### src/rtl/alu_issue_stage_pkg.sv
// Shared encodings for the ALU issue path: control codes, op classes,
// R-type funct values and the issue-stage state enumeration.
package alu_issue_stage_pkg;

  typedef enum logic [2:0] {
    CTRL_AND = 3'b000,
    CTRL_OR  = 3'b001,
    CTRL_ADD = 3'b010,
    CTRL_SUB = 3'b110,
    CTRL_SLT = 3'b111
  } alu_ctrl_e;

  typedef enum logic [1:0] {
    ALU_OP_ADD   = 2'b00,
    ALU_OP_SUB   = 2'b01,
    ALU_OP_FUNCT = 2'b10,
    ALU_OP_RSVD  = 2'b11
  } alu_op_e;

  localparam logic [5:0] FUNCT_ADD = 6'b100000;
  localparam logic [5:0] FUNCT_SUB = 6'b100010;
  localparam logic [5:0] FUNCT_AND = 6'b100100;
  localparam logic [5:0] FUNCT_OR  = 6'b100101;
  localparam logic [5:0] FUNCT_SLT = 6'b101010;

  typedef enum logic [1:0] {
    ST_EMPTY = 2'b00,
    ST_FULL  = 2'b01,
    ST_TRAP  = 2'b10
  } stage_state_e;

endpackage

### src/rtl/alu_control_decode.sv
// Combinational alu_op/funct decode into an ALU control code plus an
// illegal flag. Illegal ops still report ADD so 011 can never escape.
module alu_control_decode
  import alu_issue_stage_pkg::*;
(
  input  logic [1:0] alu_op,
  input  logic [5:0] funct,
  output logic [2:0] control,
  output logic       illegal
);

  // Map op class and funct field onto a control code
  always_comb begin
    control = CTRL_ADD;
    illegal = 1'b0;
    case (alu_op)
      ALU_OP_ADD: control = CTRL_ADD;
      ALU_OP_SUB: control = CTRL_SUB;
      ALU_OP_FUNCT: begin
        case (funct)
          FUNCT_ADD: control = CTRL_ADD;
          FUNCT_SUB: control = CTRL_SUB;
          FUNCT_AND: control = CTRL_AND;
          FUNCT_OR:  control = CTRL_OR;
          FUNCT_SLT: control = CTRL_SLT;
          default:   illegal = 1'b1;
        endcase
      end
      default: illegal = 1'b1;
    endcase
  end

endmodule

### src/rtl/alu_issue_stage.sv
// Single-entry issue buffer between decode and the ALU. Holds one decoded
// op with its operands, supports back-to-back issue, flush of the held
// entry, and a sticky trap for unsupported ops until acknowledged.
//
// state    | meaning
// ---------+-----------------------------------------------
// ST_EMPTY | no entry held, ready to accept
// ST_FULL  | entry presented to the ALU (out_valid=1)
// ST_TRAP  | unsupported op trapped, waiting for illegal_ack
module alu_issue_stage
  import alu_issue_stage_pkg::*;
#(
  parameter int COUNT_W = 16
) (
  input  logic               clk,
  input  logic               reset,
  input  logic               in_valid,
  output logic               in_ready,
  input  logic [1:0]         alu_op,
  input  logic [5:0]         funct,
  input  logic [31:0]        src_a,
  input  logic [31:0]        src_b,
  output logic               out_valid,
  input  logic               out_ready,
  output logic [2:0]         control,
  output logic [31:0]        a_out,
  output logic [31:0]        b_out,
  input  logic               flush,
  output logic               illegal,
  input  logic               illegal_ack,
  output logic [COUNT_W-1:0] issue_count
);

  stage_state_e state, next_state;
  logic [2:0]   dec_control;
  logic         dec_illegal;
  logic         accept;
  logic         consume;
  logic         load;

  alu_control_decode u_decode (
    .alu_op  (alu_op),
    .funct   (funct),
    .control (dec_control),
    .illegal (dec_illegal)
  );

  // Handshakes; a flushed entry is dropped, never counted as consumed
  assign accept  = in_valid & in_ready;
  assign consume = out_valid & out_ready & ~flush;
  assign load    = accept & ~dec_illegal;

  // State register
  always_ff @(posedge clk or posedge reset) begin
    if (reset) state <= ST_EMPTY;
    else       state <= next_state;
  end

  // Next-state selection
  always_comb begin
    next_state = state;
    case (state)
      ST_EMPTY: begin
        if (accept) next_state = dec_illegal ? ST_TRAP : ST_FULL;
      end
      ST_FULL: begin
        if (flush)        next_state = ST_EMPTY;
        else if (accept)  next_state = dec_illegal ? ST_TRAP : ST_FULL;
        else if (consume) next_state = ST_EMPTY;
      end
      ST_TRAP: begin
        if (illegal_ack) next_state = ST_EMPTY;
      end
      default: next_state = ST_EMPTY;
    endcase
  end

  // State-derived handshake and status outputs
  always_comb begin
    in_ready  = 1'b0;
    out_valid = 1'b0;
    illegal   = 1'b0;
    case (state)
      ST_EMPTY: in_ready = ~flush;
      ST_FULL: begin
        in_ready  = out_ready & ~flush;
        out_valid = 1'b1;
      end
      ST_TRAP:  illegal = 1'b1;
      default:  in_ready = 1'b0;
    endcase
  end

  // Entry register; only a legal accept overwrites it
  always_ff @(posedge clk or posedge reset) begin
    if (reset) begin
      control <= 3'b000;
      a_out   <= '0;
      b_out   <= '0;
    end else if (load) begin
      control <= dec_control;
      a_out   <= src_a;
      b_out   <= src_b;
    end
  end

  // Count entries taken by the execute stage, wrapping naturally
  always_ff @(posedge clk or posedge reset) begin
    if (reset)        issue_count <= '0;
    else if (consume) issue_count <= issue_count + COUNT_W'(1);
  end

endmodule

### config.mk
export PLATFORM = ihp-sg13g2
export DESIGN_NAME = alu_issue_stage
export DESIGN_NICKNAME = d
export VERILOG_FILES = /design/src/rtl/alu_issue_stage_pkg.sv /design/src/rtl/alu_control_decode.sv /design/src/rtl/alu_issue_stage.sv
export SDC_FILE = /design/constraint.sdc
export NUM_CORES = 1
export LEC_CHECK = 0
export ABC_AREA = 1
export BUFFER_PORTS_ARGS = -buffer_cell sg13g2_buf_2
export CORE_ASPECT_RATIO = 0.9
export CORE_MARGIN = 22
export CORE_UTILIZATION = 28
export DETAILED_ROUTE_END_ITERATION = 16
export PLACE_DENSITY = 0.62
export SYNTH_ARGS = -nofsm -noshare
export SYNTH_HDL_FRONTEND = slang
export SYNTH_SLANG_ARGS = --single-unit
### constraint.sdc
create_clock -name clk -period 4.9 [get_ports clk]
set_input_delay 0.245 -clock clk [delete_from_list [all_inputs] [get_ports clk]]
set_output_delay 0.245 -clock clk [all_outputs]
set_load 0.03 [all_outputs]
### ihp-sg13g2_excerpts/config.mk
# Excerpt of ihp-sg13g2/config.mk
# A value set with ?= is a default, which the design's own settings replace.
export DONT_USE_CELLS += \
sg13g2_lgcp_1 \
sg13g2_sighold \
sg13g2_slgcp_1 \
sg13g2_dfrbp_2
export IO_PLACER_V ?= Metal2
export IO_PLACER_H ?= Metal3
export CORE_MARGIN ?= 17.5
export PLACE_DENSITY ?= 0.65
export MIN_ROUTING_LAYER    ?= Metal2
export MAX_ROUTING_LAYER    ?= Metal5
### ihp-sg13g2_excerpts/tech.lef
# Excerpt of ihp-sg13g2/lef/sg13g2_tech.lef
LAYER Metal2
  TYPE ROUTING ;
  DIRECTION VERTICAL ;
  PITCH 0.48 ;
  WIDTH 0.20 ;
END Metal2
LAYER Metal3
  TYPE ROUTING ;
  DIRECTION HORIZONTAL ;
  PITCH 0.42 ;
  WIDTH 0.20 ;
END Metal3
LAYER Metal4
  TYPE ROUTING ;
  DIRECTION VERTICAL ;
  PITCH 0.48 ;
  WIDTH 0.20 ;
END Metal4
LAYER Metal5
  TYPE ROUTING ;
  DIRECTION HORIZONTAL ;
  PITCH 0.42 ;
  WIDTH 0.20 ;
END Metal5
# Excerpt of ihp-sg13g2/lef/sg13g2_stdcell.lef
SITE CoreSite
  CLASS CORE ;
  SIZE 0.48 BY 3.78 ;
END CoreSite
### ihp-sg13g2_excerpts/setRC.tcl
# Excerpt of ihp-sg13g2/setRC.tcl
# kohm/um and pF/um, for estimates until the routed wires are extracted.
set_layer_rc -layer Metal2 -resistance 2.53519E-03 -capacitance 1.69121E-04
set_layer_rc -layer Metal3 -resistance 1.54329E-03 -capacitance 1.82832E-04
set_layer_rc -layer Metal4 -resistance 6.31424E-04 -capacitance 1.66454E-04
set_layer_rc -layer Metal5 -resistance 6.84051E-04 -capacitance 8.57431E-05
set_wire_rc -signal -resistance 2.07259E-03 -capacitance 1.73072E-04
set_wire_rc -clock -resistance 2.48603E-03 -capacitance 1.44812E-04
### ihp-sg13g2_excerpts/cells.lib
/* An excerpt, not the whole library; the values are those that the flow read. Cells: for some kinds
   of gate, the type with the most total area after synthesis (run 1). Some cells of the worst setup
   path after layout (run 1) are included. Some of that path's arcs have their delay table, with
   only the index points near the path's slews and loads. Where several tables fit an arc's edges,
   the slowest sets its delay; tables that set no delay on this path are left out. Everything else
   is left out. */
/* ihp-sg13g2/lib/sg13g2_stdcell_typ_1p20V_25C.lib */
library (sg13g2_stdcell_typ_1p20V_25C) {
  delay_model : table_lookup;
  capacitive_load_unit (1,pf);
  leakage_power_unit : "1pW";
  time_unit : "1ns";
  voltage_unit : "1V";
  nom_temperature : 25;
  nom_voltage : 1.2;
  operating_conditions (sg13g2_stdcell_typ_1p20V_25C) {
    process : 1;
    temperature : 25;
    voltage : 1.2;
  }
  lu_table_template (TIMING_DELAY_7x7ds1) {
    variable_1 : input_net_transition;
    variable_2 : total_output_net_capacitance;
  }
  cell (sg13g2_and2_1) {
    area : 9.072;
    pin (X) {
      direction : "output";
      function : "(A*B)";
      timing () {
        related_pin : "A";
        timing_sense : positive_unate;
        timing_type : combinational;
        cell_rise (TIMING_DELAY_7x7ds1) {
          index_1 ("0.0966, 0.174, 0.3294");
          index_2 ("0.001, 0.0234");
          values ( \
            "0.0984872, 0.168245", \
            "0.119611, 0.190195", \
            "0.149466, 0.222967" \
          );
        }
      }
    }
    pin (A) {
      direction : "input";
      capacitance : 0.00254256;
    }
    pin (B) {
      direction : "input";
      capacitance : 0.00253612;
    }
  }
  cell (sg13g2_buf_1) {
    area : 7.2576;
    pin (X) {
      direction : "output";
      function : "A";
      timing () {
        related_pin : "A";
        timing_sense : positive_unate;
        timing_type : combinational;
        cell_fall (TIMING_DELAY_7x7ds1) {
          index_1 ("0.0186, 0.0966, 0.174");
          index_2 ("0.001, 0.0234, 0.039, 0.0648");
          values ( \
            "0.0526983, 0.107891, 0.142774, 0.200168", \
            "0.0854813, 0.142136, 0.177085, 0.234525", \
            "0.105421, 0.163464, 0.198522, 0.256115" \
          );
        }
      }
    }
    pin (A) {
      direction : "input";
      capacitance : 0.00226339;
    }
  }
  cell (sg13g2_buf_8) {
    area : 23.5872;
    cell_leakage_power : 692.69;
    pin (X) {
      direction : "output";
      function : "A";
    }
    pin (A) {
      direction : "input";
      capacitance : 0.00856578;
    }
  }
  cell (sg13g2_dfrbpq_1) {
    area : 48.9888;
    cell_leakage_power : 510.516;
    pin (Q) {
      direction : "output";
      function : "IQ";
    }
    pin (CLK) {
      direction : "input";
      capacitance : 0.00276968;
    }
    pin (D) {
      direction : "input";
      capacitance : 0.00141962;
    }
    pin (RESET_B) {
      direction : "input";
      capacitance : 0.00508666;
    }
    ff (IQ,IQN) {
      clear : "RESET_B'";
      clocked_on : "CLK";
      next_state : "D";
    }
  }
  cell (sg13g2_inv_2) {
    area : 7.2576;
    pin (Y) {
      direction : "output";
      function : "!(A)";
      timing () {
        related_pin : "A";
        timing_sense : negative_unate;
        timing_type : combinational;
        cell_fall (TIMING_DELAY_7x7ds1) {
          index_1 ("0.0186, 0.0966");
          index_2 ("0.001, 0.0468");
          values ( \
            "0.0173028, 0.0716669", \
            "0.0342181, 0.117249" \
          );
        }
      }
    }
    pin (A) {
      direction : "input";
      capacitance : 0.00567488;
    }
  }
  cell (sg13g2_mux2_1) {
    area : 18.144;
    cell_leakage_power : 246.339;
    pin (X) {
      direction : "output";
      function : "(!S*A0)+(S*A1)";
      timing () {
        related_pin : "S";
        timing_sense : negative_unate;
        timing_type : combinational;
        when : "(A0 * !A1)";
        cell_rise (TIMING_DELAY_7x7ds1) {
          index_1 ("0.0966, 0.174, 0.3294");
          index_2 ("0.001, 0.0234, 0.039");
          values ( \
            "0.148863, 0.218209, 0.261906", \
            "0.169573, 0.238893, 0.282511", \
            "0.198968, 0.268352, 0.312032" \
          );
        }
      }
    }
    pin (A0) {
      direction : "input";
      capacitance : 0.00278055;
    }
    pin (A1) {
      direction : "input";
      capacitance : 0.00288461;
    }
    pin (S) {
      direction : "input";
      capacitance : 0.00505031;
    }
  }
  cell (sg13g2_nand3_1) {
    area : 9.072;
    pin (Y) {
      direction : "output";
      function : "!(A*B*C)";
      timing () {
        related_pin : "A";
        timing_sense : negative_unate;
        timing_type : combinational;
        cell_fall (TIMING_DELAY_7x7ds1) {
          index_1 ("0.0186, 0.0966, 0.174");
          index_2 ("0.0234, 0.039");
          values ( \
            "0.180243, 0.273306", \
            "0.217081, 0.310674", \
            "0.252329, 0.347774" \
          );
        }
      }
    }
    pin (A) {
      direction : "input";
      capacitance : 0.00287977;
    }
    pin (B) {
      direction : "input";
      capacitance : 0.00300949;
    }
    pin (C) {
      direction : "input";
      capacitance : 0.00297917;
    }
  }
  cell (sg13g2_nor2_2) {
    area : 10.8864;
    pin (Y) {
      direction : "output";
      function : "!(A+B)";
      timing () {
        related_pin : "B";
        timing_sense : negative_unate;
        timing_type : combinational;
        cell_rise (TIMING_DELAY_7x7ds1) {
          index_1 ("0.0186, 0.0966, 0.174");
          index_2 ("0.001, 0.0234, 0.039");
          values ( \
            "0.0310609, 0.0993172, 0.144975", \
            "0.0515849, 0.133242, 0.179925", \
            "0.062146, 0.161613, 0.212425" \
          );
        }
      }
    }
    pin (A) {
      direction : "input";
      capacitance : 0.00580332;
    }
    pin (B) {
      direction : "input";
      capacitance : 0.00560432;
    }
  }
  cell (sg13g2_o21ai_1) {
    area : 9.072;
    pin (Y) {
      direction : "output";
      function : "!((A1+A2)*B1)";
      timing () {
        related_pin : "B1";
        timing_sense : negative_unate;
        timing_type : combinational;
        when : "(!A1 * A2)";
        cell_rise (TIMING_DELAY_7x7ds1) {
          index_1 ("0.174, 0.3294");
          index_2 ("0.001, 0.0234");
          values ( \
            "0.0625123, 0.18345", \
            "0.0802571, 0.241576" \
          );
        }
      }
    }
    pin (A1) {
      direction : "input";
      capacitance : 0.00337155;
    }
    pin (A2) {
      direction : "input";
      capacitance : 0.0033406;
    }
    pin (B1) {
      direction : "input";
      capacitance : 0.00320963;
    }
  }
  cell (sg13g2_xnor2_1) {
    area : 14.5152;
    cell_leakage_power : 194.767;
    pin (Y) {
      direction : "output";
      function : "!(A^B)";
    }
    pin (A) {
      direction : "input";
      capacitance : 0.00562179;
    }
    pin (B) {
      direction : "input";
      capacitance : 0.00508831;
    }
  }
}
Cells and area after synthesis (run 1), for the excerpt's cell types
instances and area
  cell type         number  area of all instances (um^2)
  dfrbpq_1          85      4164.0
  mux2_1            65      1179.4
  buf_8             8       188.7
  xnor2_1           10      145.2
  nand3_1           5       45.4
  o21ai_1           4       36.3
  nor2_2            3       32.7
  and2_1            1       9.1
  inv_2             1       7.3
  other types (15)  63      553.4
  all cells         245     6361.3

Cell delays on the worst setup path of the routed design (run 1)
With extracted wires. A load is pins plus wire; the timer also models wire resistance, so a delay can differ from the table's value at that load.

launch
  path kind = flip-flop to flip-flop
  clock arrival at the launching flip-flop = 0.2901 ns

arc by arc
  cell type  timing arc  edges       input wire delay (ns)  slew at the input (ns)  load capacitance (pF)  cell delay (ns)  arrival at the output (ns)
  dfrbpq_1   CLK->Q      rise->rise  0.0000                 0.0278                  0.0114                 0.1912           0.4813
  inv_2      A->Y        rise->fall  0.0001                 0.0556                  0.0098                 0.0383           0.5197
  nor2_2     B->Y        fall->rise  0.0001                 0.0264                  0.0137                 0.0724           0.5922
  nand3_1    A->Y        rise->fall  0.0002                 0.0729                  0.0377                 0.2910           0.8834
  o21ai_1    B1->Y       fall->rise  0.0001                 0.3229                  0.0072                 0.1237           1.0073
  and2_1     A->X        rise->rise  0.0000                 0.1100                  0.0129                 0.1394           1.1467
  nand2_2    B->Y        rise->fall  0.0001                 0.0650                  0.0485                 0.1583           1.3051
  buf_1      A->X        fall->fall  0.0009                 0.1519                  0.0194                 0.1470           1.4530
  buf_1      A->X        fall->fall  0.0002                 0.0704                  0.0403                 0.1678           1.6210
  buf_1      A->X        fall->fall  0.0011                 0.1299                  0.0499                 0.2098           1.8319
  buf_1      A->X        fall->fall  0.0011                 0.1592                  0.0479                 0.2139           2.0469
  buf_1      A->X        fall->fall  0.0006                 0.1533                  0.0523                 0.2220           2.2695
  mux2_1     S->X        fall->rise  0.0006                 0.1665                  0.0041                 0.1772           2.4472

end of the path
  arrival = 2.4473 ns
  data required time = 5.0738 ns
  slack = 2.6266 ns

==> results.toml, run 1 <==
[status]
status = "finished, violations left"
violations = "fanout limit"

[die]
die_x_um = 203
die-area_um2 = 37900
fp.dieH_um = 187
rows = 37
taps = 0
start_util = 0.287
core_area_um2 = 22200
io_pins = 164

[clocking]
cts_max_level = 4
post_cts_resized = 0
cts_made_buffers = 17
postCtsSetupRepairBufs = 0
max-clock-path-buffers = 2
cts.reportedPaths.clkPinSlew_ps = 30
cts.sinks = 85
cts_tree = "done"
holdBufCountCts = 0
clk_latency_ps = 290
cts_root_buffer = "buf_8"

[synthesis]
synth_nets = 323
ys_types = 24
syn_area_um2 = 6360
seq_area_frac_synth = 0.655
syn_avg_cell_area_um2 = 26.0
ys_ff_latch = 85
yosys_warnings = 1
syn_inst = 245

[critical_path]
r2r-end = "b_out[13]"
end_kind = "register"
arrival_ps = 2450
rr_worst_depth = 12
worst_ep_required_time_ps = 5070
criticalPathCategory = "reg2reg"
r2r_slack_ps = 2630
cp-start-kind = "register"
crit_fanout = 8
r2r_start = "state[0]"

[routing]
drc = 0
drt_iter0_drc = 66
drtPass1Iterations = 4
postRouteAntennaNets = 0
post_drt_wl_per_cell_um = 31.5
via_per_inst = 5.31
wirelength_um = 14200
vias = 2396

[worst_hold_path]
hp-start = "src_a[29]"
hold_class = "in2reg"
holdPathStages = 2
hold_path_end = "a_out[29]"

[sta]
timing.fmax_mhz = 440
fin_tns_setup_ps = 0
final-setup-viol-count = 0
drv_fanout = 1
slew_headroom = 0.871
slew_violations = 0
period_share = 0.464
clock_skew_ps = 1.40
hold_slack_ps = 145
rsz0062_at_grt = "false"
finalHoldViolations = 0
worst_pin_slew_ps = 323
finalCriticalPeriod_ps = 2270

[power]
clkPwrFrac = 0.285
pwr-share-seq = 0.504
netSwitchingPower_mw = 0.600
p_leak_nw = 911
powerDensity_nw_per_um2 = 293
power.internal_mw = 1.92
ir_worst_vdd_mv = 2.98
p_comb_frac = 0.212
switching_share = 0.238

[cells_and_area]
seq_area_um2 = 4160
fillers = 1359
mostFrequentLayoutCells = "163 x buf_2, 85 x dfrbpq_1, 65 x mux2_1, 24 x inv_1, 24 x buf_1"
final_common_cell = "buf_2"
multi_input_area_um2 = 1920
synthToLayoutAreaGrowth_pct = 35.5
nets = 520
drive_gt1_frac = 0.421
n_antenna_cell = 0

[place]
gp_congestion = 0.601
port_buffers = 163
dp_hpwl_um = 11600

[global_route]
gr-usage-all-layers = 0.0507
grt_pass1_wl_um = 20700
grt_remaining_overflow = 0
antenna_found_initial = 0
grt_pass1_vias = 2764
grt_start_max_net_pins = 17

[job]
drv_cap = 0
==> how the worst max path moves through the flow <==
stage | start | end | cells past startpoint
after global placement | flush | b_out[14] | 12
after floorplan | reset | a_out[0] | 1
after CTS | state[0] | b_out[13] | 12
final | state[0] | b_out[13] | 12
after global routing | state[0] | b_out[11] | 12
after detailed placement | flush | b_out[13] | 12
==> sequential cells by signal, indices dropped and copies added (netlist names) <==
register,cells
a_out,32
control,3
b_out,32
issue_count,16
state,2
==> cell families after synthesis <==
family,after synthesis,synth area share
buffers and inverters,23,0.0442
AND/OR/NAND/NOR,49,0.0705
multiplexers,65,0.185
XOR/XNOR,14,0.0319
flip-flops,85,0.655
AO/OA/AOI/OAI,9,0.0134
==> synth_stat cells (all sizes together) <==
| library cell | instances | area share |
|---|---|---|
| dfrbpq | 85 | 0.65 |
| nand3b | 2 | 0.0040 |
| nand2 | 17 | 0.022 |
| a21oi | 4 | 0.0057 |
| nor2b | 4 | 0.0057 |
| a21o | 1 | 0.0020 |
| and2 | 1 | 0.0014 |
| nand4 | 1 | 0.0017 |
| nor3 | 5 | 0.0094 |
| buf | 9 | 0.032 |
| nor4 | 1 | 0.0017 |
| mux2 | 65 | 0.19 |
| nand2b | 4 | 0.0057 |
| nand3 | 5 | 0.0071 |
| inv | 14 | 0.012 |
| nor2 | 9 | 0.012 |
| o21ai | 4 | 0.0057 |
| xnor2 | 10 | 0.023 |
| xor2 | 4 | 0.0091 |
==> final cells by class <==
class,instances,share of cell area
multi-input combinational,137,0.222
inverter,14,0.00905
clock buffer,17,0.0869
clock inverter,11,0.00695
timing repair buffer,187,0.192
sequential,85,0.483
==> per-layer routing <==
| layer | routed length (um) | track usage |
|---|---|---|
| Metal2 | 7350 | 0.117 |
| Metal3 | 6840 | 0.0894 |
| Metal4 | 29 | 0 |
| Metal5 | 0 | 0 |
==> stage by stage <==
stage / cells / instance area (um2) / power [mW] / util / setup slack, ps
3_5_place_dp: 423 / 7810 / 1.82 / 0.353 / 2550
4_1_cts: 451 / 8620 / 2.55 / 0.389 / 2600
6_report: 451 / 8620 / 2.52 / 0.389 / 2630
3_3_place_gp: 423 / 7810 / 1.82 / 0.353 / 2660
5_1_grt: 451 / 8620 / 2.62 / 0.389 / 2410
2_1_floorplan: 245 / 6360 / 1.60 / - / 2980
==> power groups by stage <==
stage	Sequential, mW	Clock (mW)	Combinational [mW]
finish	1.27	0.718	0.534
global placement	1.28	0	0.542
floorplan	1.46	0	0.146
global route	1.29	0.760	0.568
detailed placement	1.28	0	0.542
CTS	1.27	0.734	0.546
==> critical path, cell delays in order (launching register included) <==
cell	delay [ps]
dfrbpq_1	190
inv_2	40
nor2_2	70
nand3_1	290
o21ai_1	120
and2_1	140
nand2_2	160
buf_1	150
buf_1	170
buf_1	210
buf_1	210
buf_1	220
mux2_1	180
Note: power is estimated with default switching activity, not from simulation.
==> run 2: changes to the inputs <==
--- a/config.mk
+++ b/config.mk
@@ -11,7 +11,7 @@
 export CORE_MARGIN = 22
 export CORE_UTILIZATION = 28
 export DETAILED_ROUTE_END_ITERATION = 16
-export PLACE_DENSITY = 0.62
+export PLACE_DENSITY = 0.64
 export SYNTH_ARGS = -nofsm -noshare
 export SYNTH_HDL_FRONTEND = slang
 export SYNTH_SLANG_ARGS = --single-unit
==> constraint.sdc (replaced) <==
create_clock -name clk -period 1.9 [get_ports clk]
set_input_delay 0.095 -clock clk [delete_from_list [all_inputs] [get_ports clk]]
set_output_delay 0.095 -clock clk [all_outputs]
set_load 0.03 [all_outputs]
==> results.toml, run 2 (synthesized netlist as in run 1, its figures left out) <==
[sta]
slew_violations = 0
period_share = 0.747
slew_headroom = 0.909
fin_tns_setup_ps = 0
drv_fanout = 1
clock_skew_ps = 1.64
worst_pin_slew_ps = 229
rsz0062_at_grt = "false"
finalCriticalPeriod_ps = 1420
finalHoldViolations = 0
final-setup-viol-count = 0
timing.fmax_mhz = 705

[power]
clkPwrFrac = 0.279
powerDensity_nw_per_um2 = 681
p_comb_frac = 0.225
pwr-share-seq = 0.496
finalPower_mw = 6.62
ir_worst_vdd_mv = 15.7
power.internal_mw = 5.03
p_leak_nw = 871
switching_share = 0.240
netSwitchingPower_mw = 1.59

[die]
core_area_um2 = 22200
start_util = 0.287
fp.dieH_um = 187
die-area_um2 = 37900
taps = 0
io_pins = 164
rows = 37
die_x_um = 203

[critical_path]
crit_slowest_cell = "buf_1"
crit_family = "buffers and inverters"
cp-start-kind = "register"
crit_fanout = 8
end_kind = "register"
cp_common_cell = "buf_1"
worst_ep_required_time_ps = 2070
crit_chain = "inv_2, nor2_2, nand3_1, o21ai_1, and2_1, nand2_2, buf_1, buf_1, mux2_1"
criticalPathCategory = "reg2reg"
arrival_ps = 1590
cp_num_buf_inv = 3
slowest_delay_ps = 220

[cells_and_area]
synthToLayoutAreaGrowth_pct = 52.9
n_antenna_cell = 0
final_common_cell = "buf_2"
drive_gt1_frac = 0.370
mostFrequentLayoutCells = "166 x buf_2, 85 x dfrbpq_1, 65 x mux2_1, 65 x dlygate4sd3_1, 26 x buf_1"
finalNonFillerCells = 521
reg.largest.list = "a_out: 32 flops, b_out: 32 flops, issue_count: 16 flops"
nets = 590

[routing]
drtPass1Iterations = 4
wl_metal2_um = 8950
via_per_inst = 5.17
drt_iter0_drc = 87
vias = 2694
wl_metal3_um = 6680
route.metal4.wl_um = 104
postRouteAntennaNets = 0
drc = 0
wirelength_um = 15700
post_drt_wl_per_cell_um = 30.2

[status]
violations = "fanout limit"
status = "finished, violations left"

[clocking]
postCtsSetupRepairBufs = 0
clk_latency_ps = 290
cts_root_buffer = "buf_8"
cts_tree = "done"
cts.sinks = 85
cts_made_buffers = 17
post_cts_resized = 0
holdBufCountCts = 63
max-clock-path-buffers = 2
cts.reportedPaths.clkPinSlew_ps = 30
cts_max_level = 4

[global_route]
gr-usage-all-layers = 0.0564
grt_pass1_vias = 3070
grt_start_max_net_pins = 17
antenna_found_initial = 0
grt_pass1_wl_um = 23200
grt_remaining_overflow = 0

[place]
port_buffers = 163
placed_cells = 428
gp_congestion = 0.568
dp_hpwl_um = 12000

[job]
drv_cap = 0

[worst_hold_path]
hold_class = "in2reg"
## run 2: cell count changes in the layout (fill, tap and decap cells not counted)
| cell | previous run | this run |
|---|---|---|
| buf_1 | 24 | 26 |
| dlygate4sd3_1 | 0 | 65 |
| buf_2 | 163 | 166 |
## run 2: power by group through the flow
stage | Clock, mW | Combinational (mW) | Sequential (mW)
final | 1.85 | 1.49 | 3.29
after global placement | 0 | 1.40 | 3.29
after detailed placement | 0 | 1.42 | 3.30
after floorplan | 0 | 0.375 | 3.75
after global routing | 1.96 | 1.58 | 3.33
after CTS | 1.89 | 1.50 | 3.29
## run 2: metal layers
layer,track usage,up-vias,part of all wire
Metal2,0.142,1238,0.57
Metal3,0.0896,18,0.42
Metal4,0.000603,0,0.0066
Metal1,-,1438,-
Metal5,0,-,0
## run 2: area by class of cell
| cell class | instances | area (um2) |
|---|---|---|
| Multi-Input combinational cell | 137 | 1920 |
| Clock inverter | 11 | 59.9 |
| Inverter | 14 | 78.0 |
| Fill cell | 1263 | 12400 |
| Timing Repair Buffer | 257 | 2760 |
| Clock buffer | 17 | 749 |
| Sequential cell | 85 | 4160 |
## run 2: path summary, 6_finish.rpt
path / from / to / cells after the start / slack (ps)
setup / recovery: state[0] / b_out[12] / 9 / 480
hold / removal: src_a[7] / a_out[7] / 2 / 20
setup reg to reg: state[0] / b_out[12] / 9 / 480
hold reg to reg: control[1] / control[1] / 2 / 290
max in group asynchronous: reset / control[1] / 5 / 1210
min in group asynchronous: reset / a_out[24] / 2 / 80
## run 2: metrics by stage
stage               hold WS (ps)   util  worst slack, ps  instance area [um2]
floorplan                    219      -              126                 6360
global placement             276  0.354              536                 7850
detailed placement           284  0.354              449                 7850
CTS                         2.12  0.437              442                 9690
global route                4.51  0.439              319                 9720
finish                      21.1  0.439              481                 9720
==> run 3: changes to the inputs <==
--- a/config.mk
+++ b/config.mk
@@ -11,7 +11,7 @@
 export CORE_MARGIN = 22
 export CORE_UTILIZATION = 28
 export DETAILED_ROUTE_END_ITERATION = 16
-export PLACE_DENSITY = 0.64
+export PLACE_DENSITY = 0.62
 export SYNTH_ARGS = -nofsm -noshare
 export SYNTH_HDL_FRONTEND = slang
 export SYNTH_SLANG_ARGS = --single-unit
==> constraint.sdc (replaced) <==
create_clock -name clk -period 1.37 [get_ports clk]
set_input_delay 0.0685 -clock clk [delete_from_list [all_inputs] [get_ports clk]]
set_output_delay 0.0685 -clock clk [all_outputs]
set_load 0.03 [all_outputs]
==> results.toml, run 3 (synthesized netlist as in run 1, its figures left out) <==
[status]
status = "finished, violations left"
violations = "fanout limit"

[critical_path]
worst_ep_required_time_ps = 1550
crit_family = "simple AND/OR/NAND/NOR gates"
slowest_delay_ps = 210
cp_num_buf_inv = 1
end_kind = "register"
cp-start-kind = "register"
arrival_ps = 1450
crit_fanout = 3
crit_slowest_cell = "dfrbpq_1"
crit_chain = "nand2_2, nor2_2, nand4_1, nor3_2, nand3_1, buf_4, nor3_2, nand3_1, nand2_1"
criticalPathCategory = "reg2reg"

[sta]
finalCriticalPeriod_ps = 1280
rsz0062_at_grt = "true"
timing.fmax_mhz = 784
finalHoldViolations = 0
slew_violations = 0
fin_tns_setup_ps = 0
final-setup-viol-count = 0
worst_pin_slew_ps = 215
period_share = 0.931
slew_headroom = 0.914
drv_fanout = 1
clock_skew_ps = 2.06
hold_slack_ps = 33.3

[global_route]
metal4_usage = 0
gr-usage-all-layers = 0.0581
grtUsagemetal3 = 0.0905
antenna_found_initial = 0
grt_pass1_vias = 3137
grtUsagemetal2 = 0.149
grt_start_max_net_pins = 17
grt_busiest_layer = "Metal2"
grt_remaining_overflow = 0
grt_pass1_wl_um = 23700

[place]
port_buffers = 163
dpl-instance-area_um2 = 8020
dp_hpwl_um = 12000
gp_congestion = 0.583

[worst_hold_path]
hold_class = "in2reg"

[die]
core_area_um2 = 22200
rows = 37
taps = 0
io_pins = 164
die_x_um = 203
die-area_um2 = 37900
start_util = 0.287
fp.dieH_um = 187

[routing]
vias = 2752
post_drt_wl_per_cell_um = 30.6
wirelength_um = 16200
drtPass1Iterations = 4
drc = 0
postRouteAntennaNets = 0
via_per_inst = 5.19
drt_iter0_drc = 99

[cells_and_area]
drive_gt1_frac = 0.398
n_antenna_cell = 0
fin_util = 0.449
mostFrequentLayoutCells = "168 x buf_2, 85 x dfrbpq_1, 66 x dlygate4sd3_1, 65 x mux2_1, 23 x inv_1"
nets = 599
final_common_cell = "buf_2"
seq_area_um2 = 4160
reg.largest.list = "a_out: 32 flops, b_out: 32 flops, issue_count: 16 flops"
fillers = 1275
multi_input_area_um2 = 1920
final_area_um2 = 9940
synthToLayoutAreaGrowth_pct = 56.2

[clocking]
cts.reportedPaths.clkPinSlew_ps = 30
clk_latency_ps = 290
cts_max_level = 4
cts_tree = "done"
post_cts_resized = 0
cts.sinks = 85
max-clock-path-buffers = 2
cts_root_buffer = "buf_8"
cts_made_buffers = 17

[power]
pwr-share-seq = 0.492
p_comb_frac = 0.230
p_leak_nw = 858
finalPower_mw = 9.22
switching_share = 0.240
clkPwrFrac = 0.278
netSwitchingPower_mw = 2.21
power.internal_mw = 7.01
ir_worst_vdd_mv = 8.83
powerDensity_nw_per_um2 = 928

[job]
drv_cap = 0
[run 3: routing by layer]
layer / wire length [um] / up-vias
Metal4: 41 / 0
Metal1: - / 1460
Metal2: 9180 / 1282
Metal3: 6970 / 10
Metal5: 0 / -
[run 3: through the flow]
step / setup WS (ps) / cells
after detailed placement: 30.0 / 433
after global placement: 85.2 / 433
after floorplan: -45.4 / 245
after global routing: -36.6 / 530
after CTS: 25.9 / 527
final: 94.0 / 530
[run 3: path summary, 6_finish.rpt]
kind                       cells after the start  slack, ps            from         endpoint
setup / recovery                               9         90  issue_count[3]  issue_count[15]
hold / removal                                 3         30       out_ready         state[0]
setup reg to reg                               9         90  issue_count[3]  issue_count[15]
hold reg to reg                                1        290  issue_count[6]   issue_count[6]
max in group asynchronous                      4        910           reset        a_out[30]
min in group asynchronous                      2         90           reset        b_out[17]
[run 3: power groups by stage]
| stage | clock network (mW) | logic (mW) | registers, mW |
|---|---|---|---|
| 6_report | 2.56 | 2.12 | 4.54 |
| 5_1_grt | 2.71 | 2.25 | 4.61 |
| 2_1_floorplan | 0 | 0.525 | 5.20 |
| 4_1_cts | 2.61 | 2.14 | 4.54 |
| 3_3_place_gp | 0 | 2.00 | 4.55 |
| 3_5_place_dp | 0 | 2.01 | 4.56 |
[run 3: area by class of cell]
class                      instances  share of cell area
clock buffer                      17              0.0754
clock inverter                    11             0.00602
inverter                          14             0.00803
multi-input combinational        137               0.193
sequential                        85               0.419
timing repair buffer             266               0.299
[run 3: repair_timing]
action                                  4_1_cts  5_1_grt
endpoints found under the setup margin        0       65
hold buffers                                 66        0
hold endpoints to repair                     66        0
setup buffers                                 0        3
[run 3: worst min-delay path: cells and delay by family]
| family | cells | cell delay [ps] |
|---|---|---|
| buf+inv | 1 | 60 |
| simple gates | 2 | 150 |
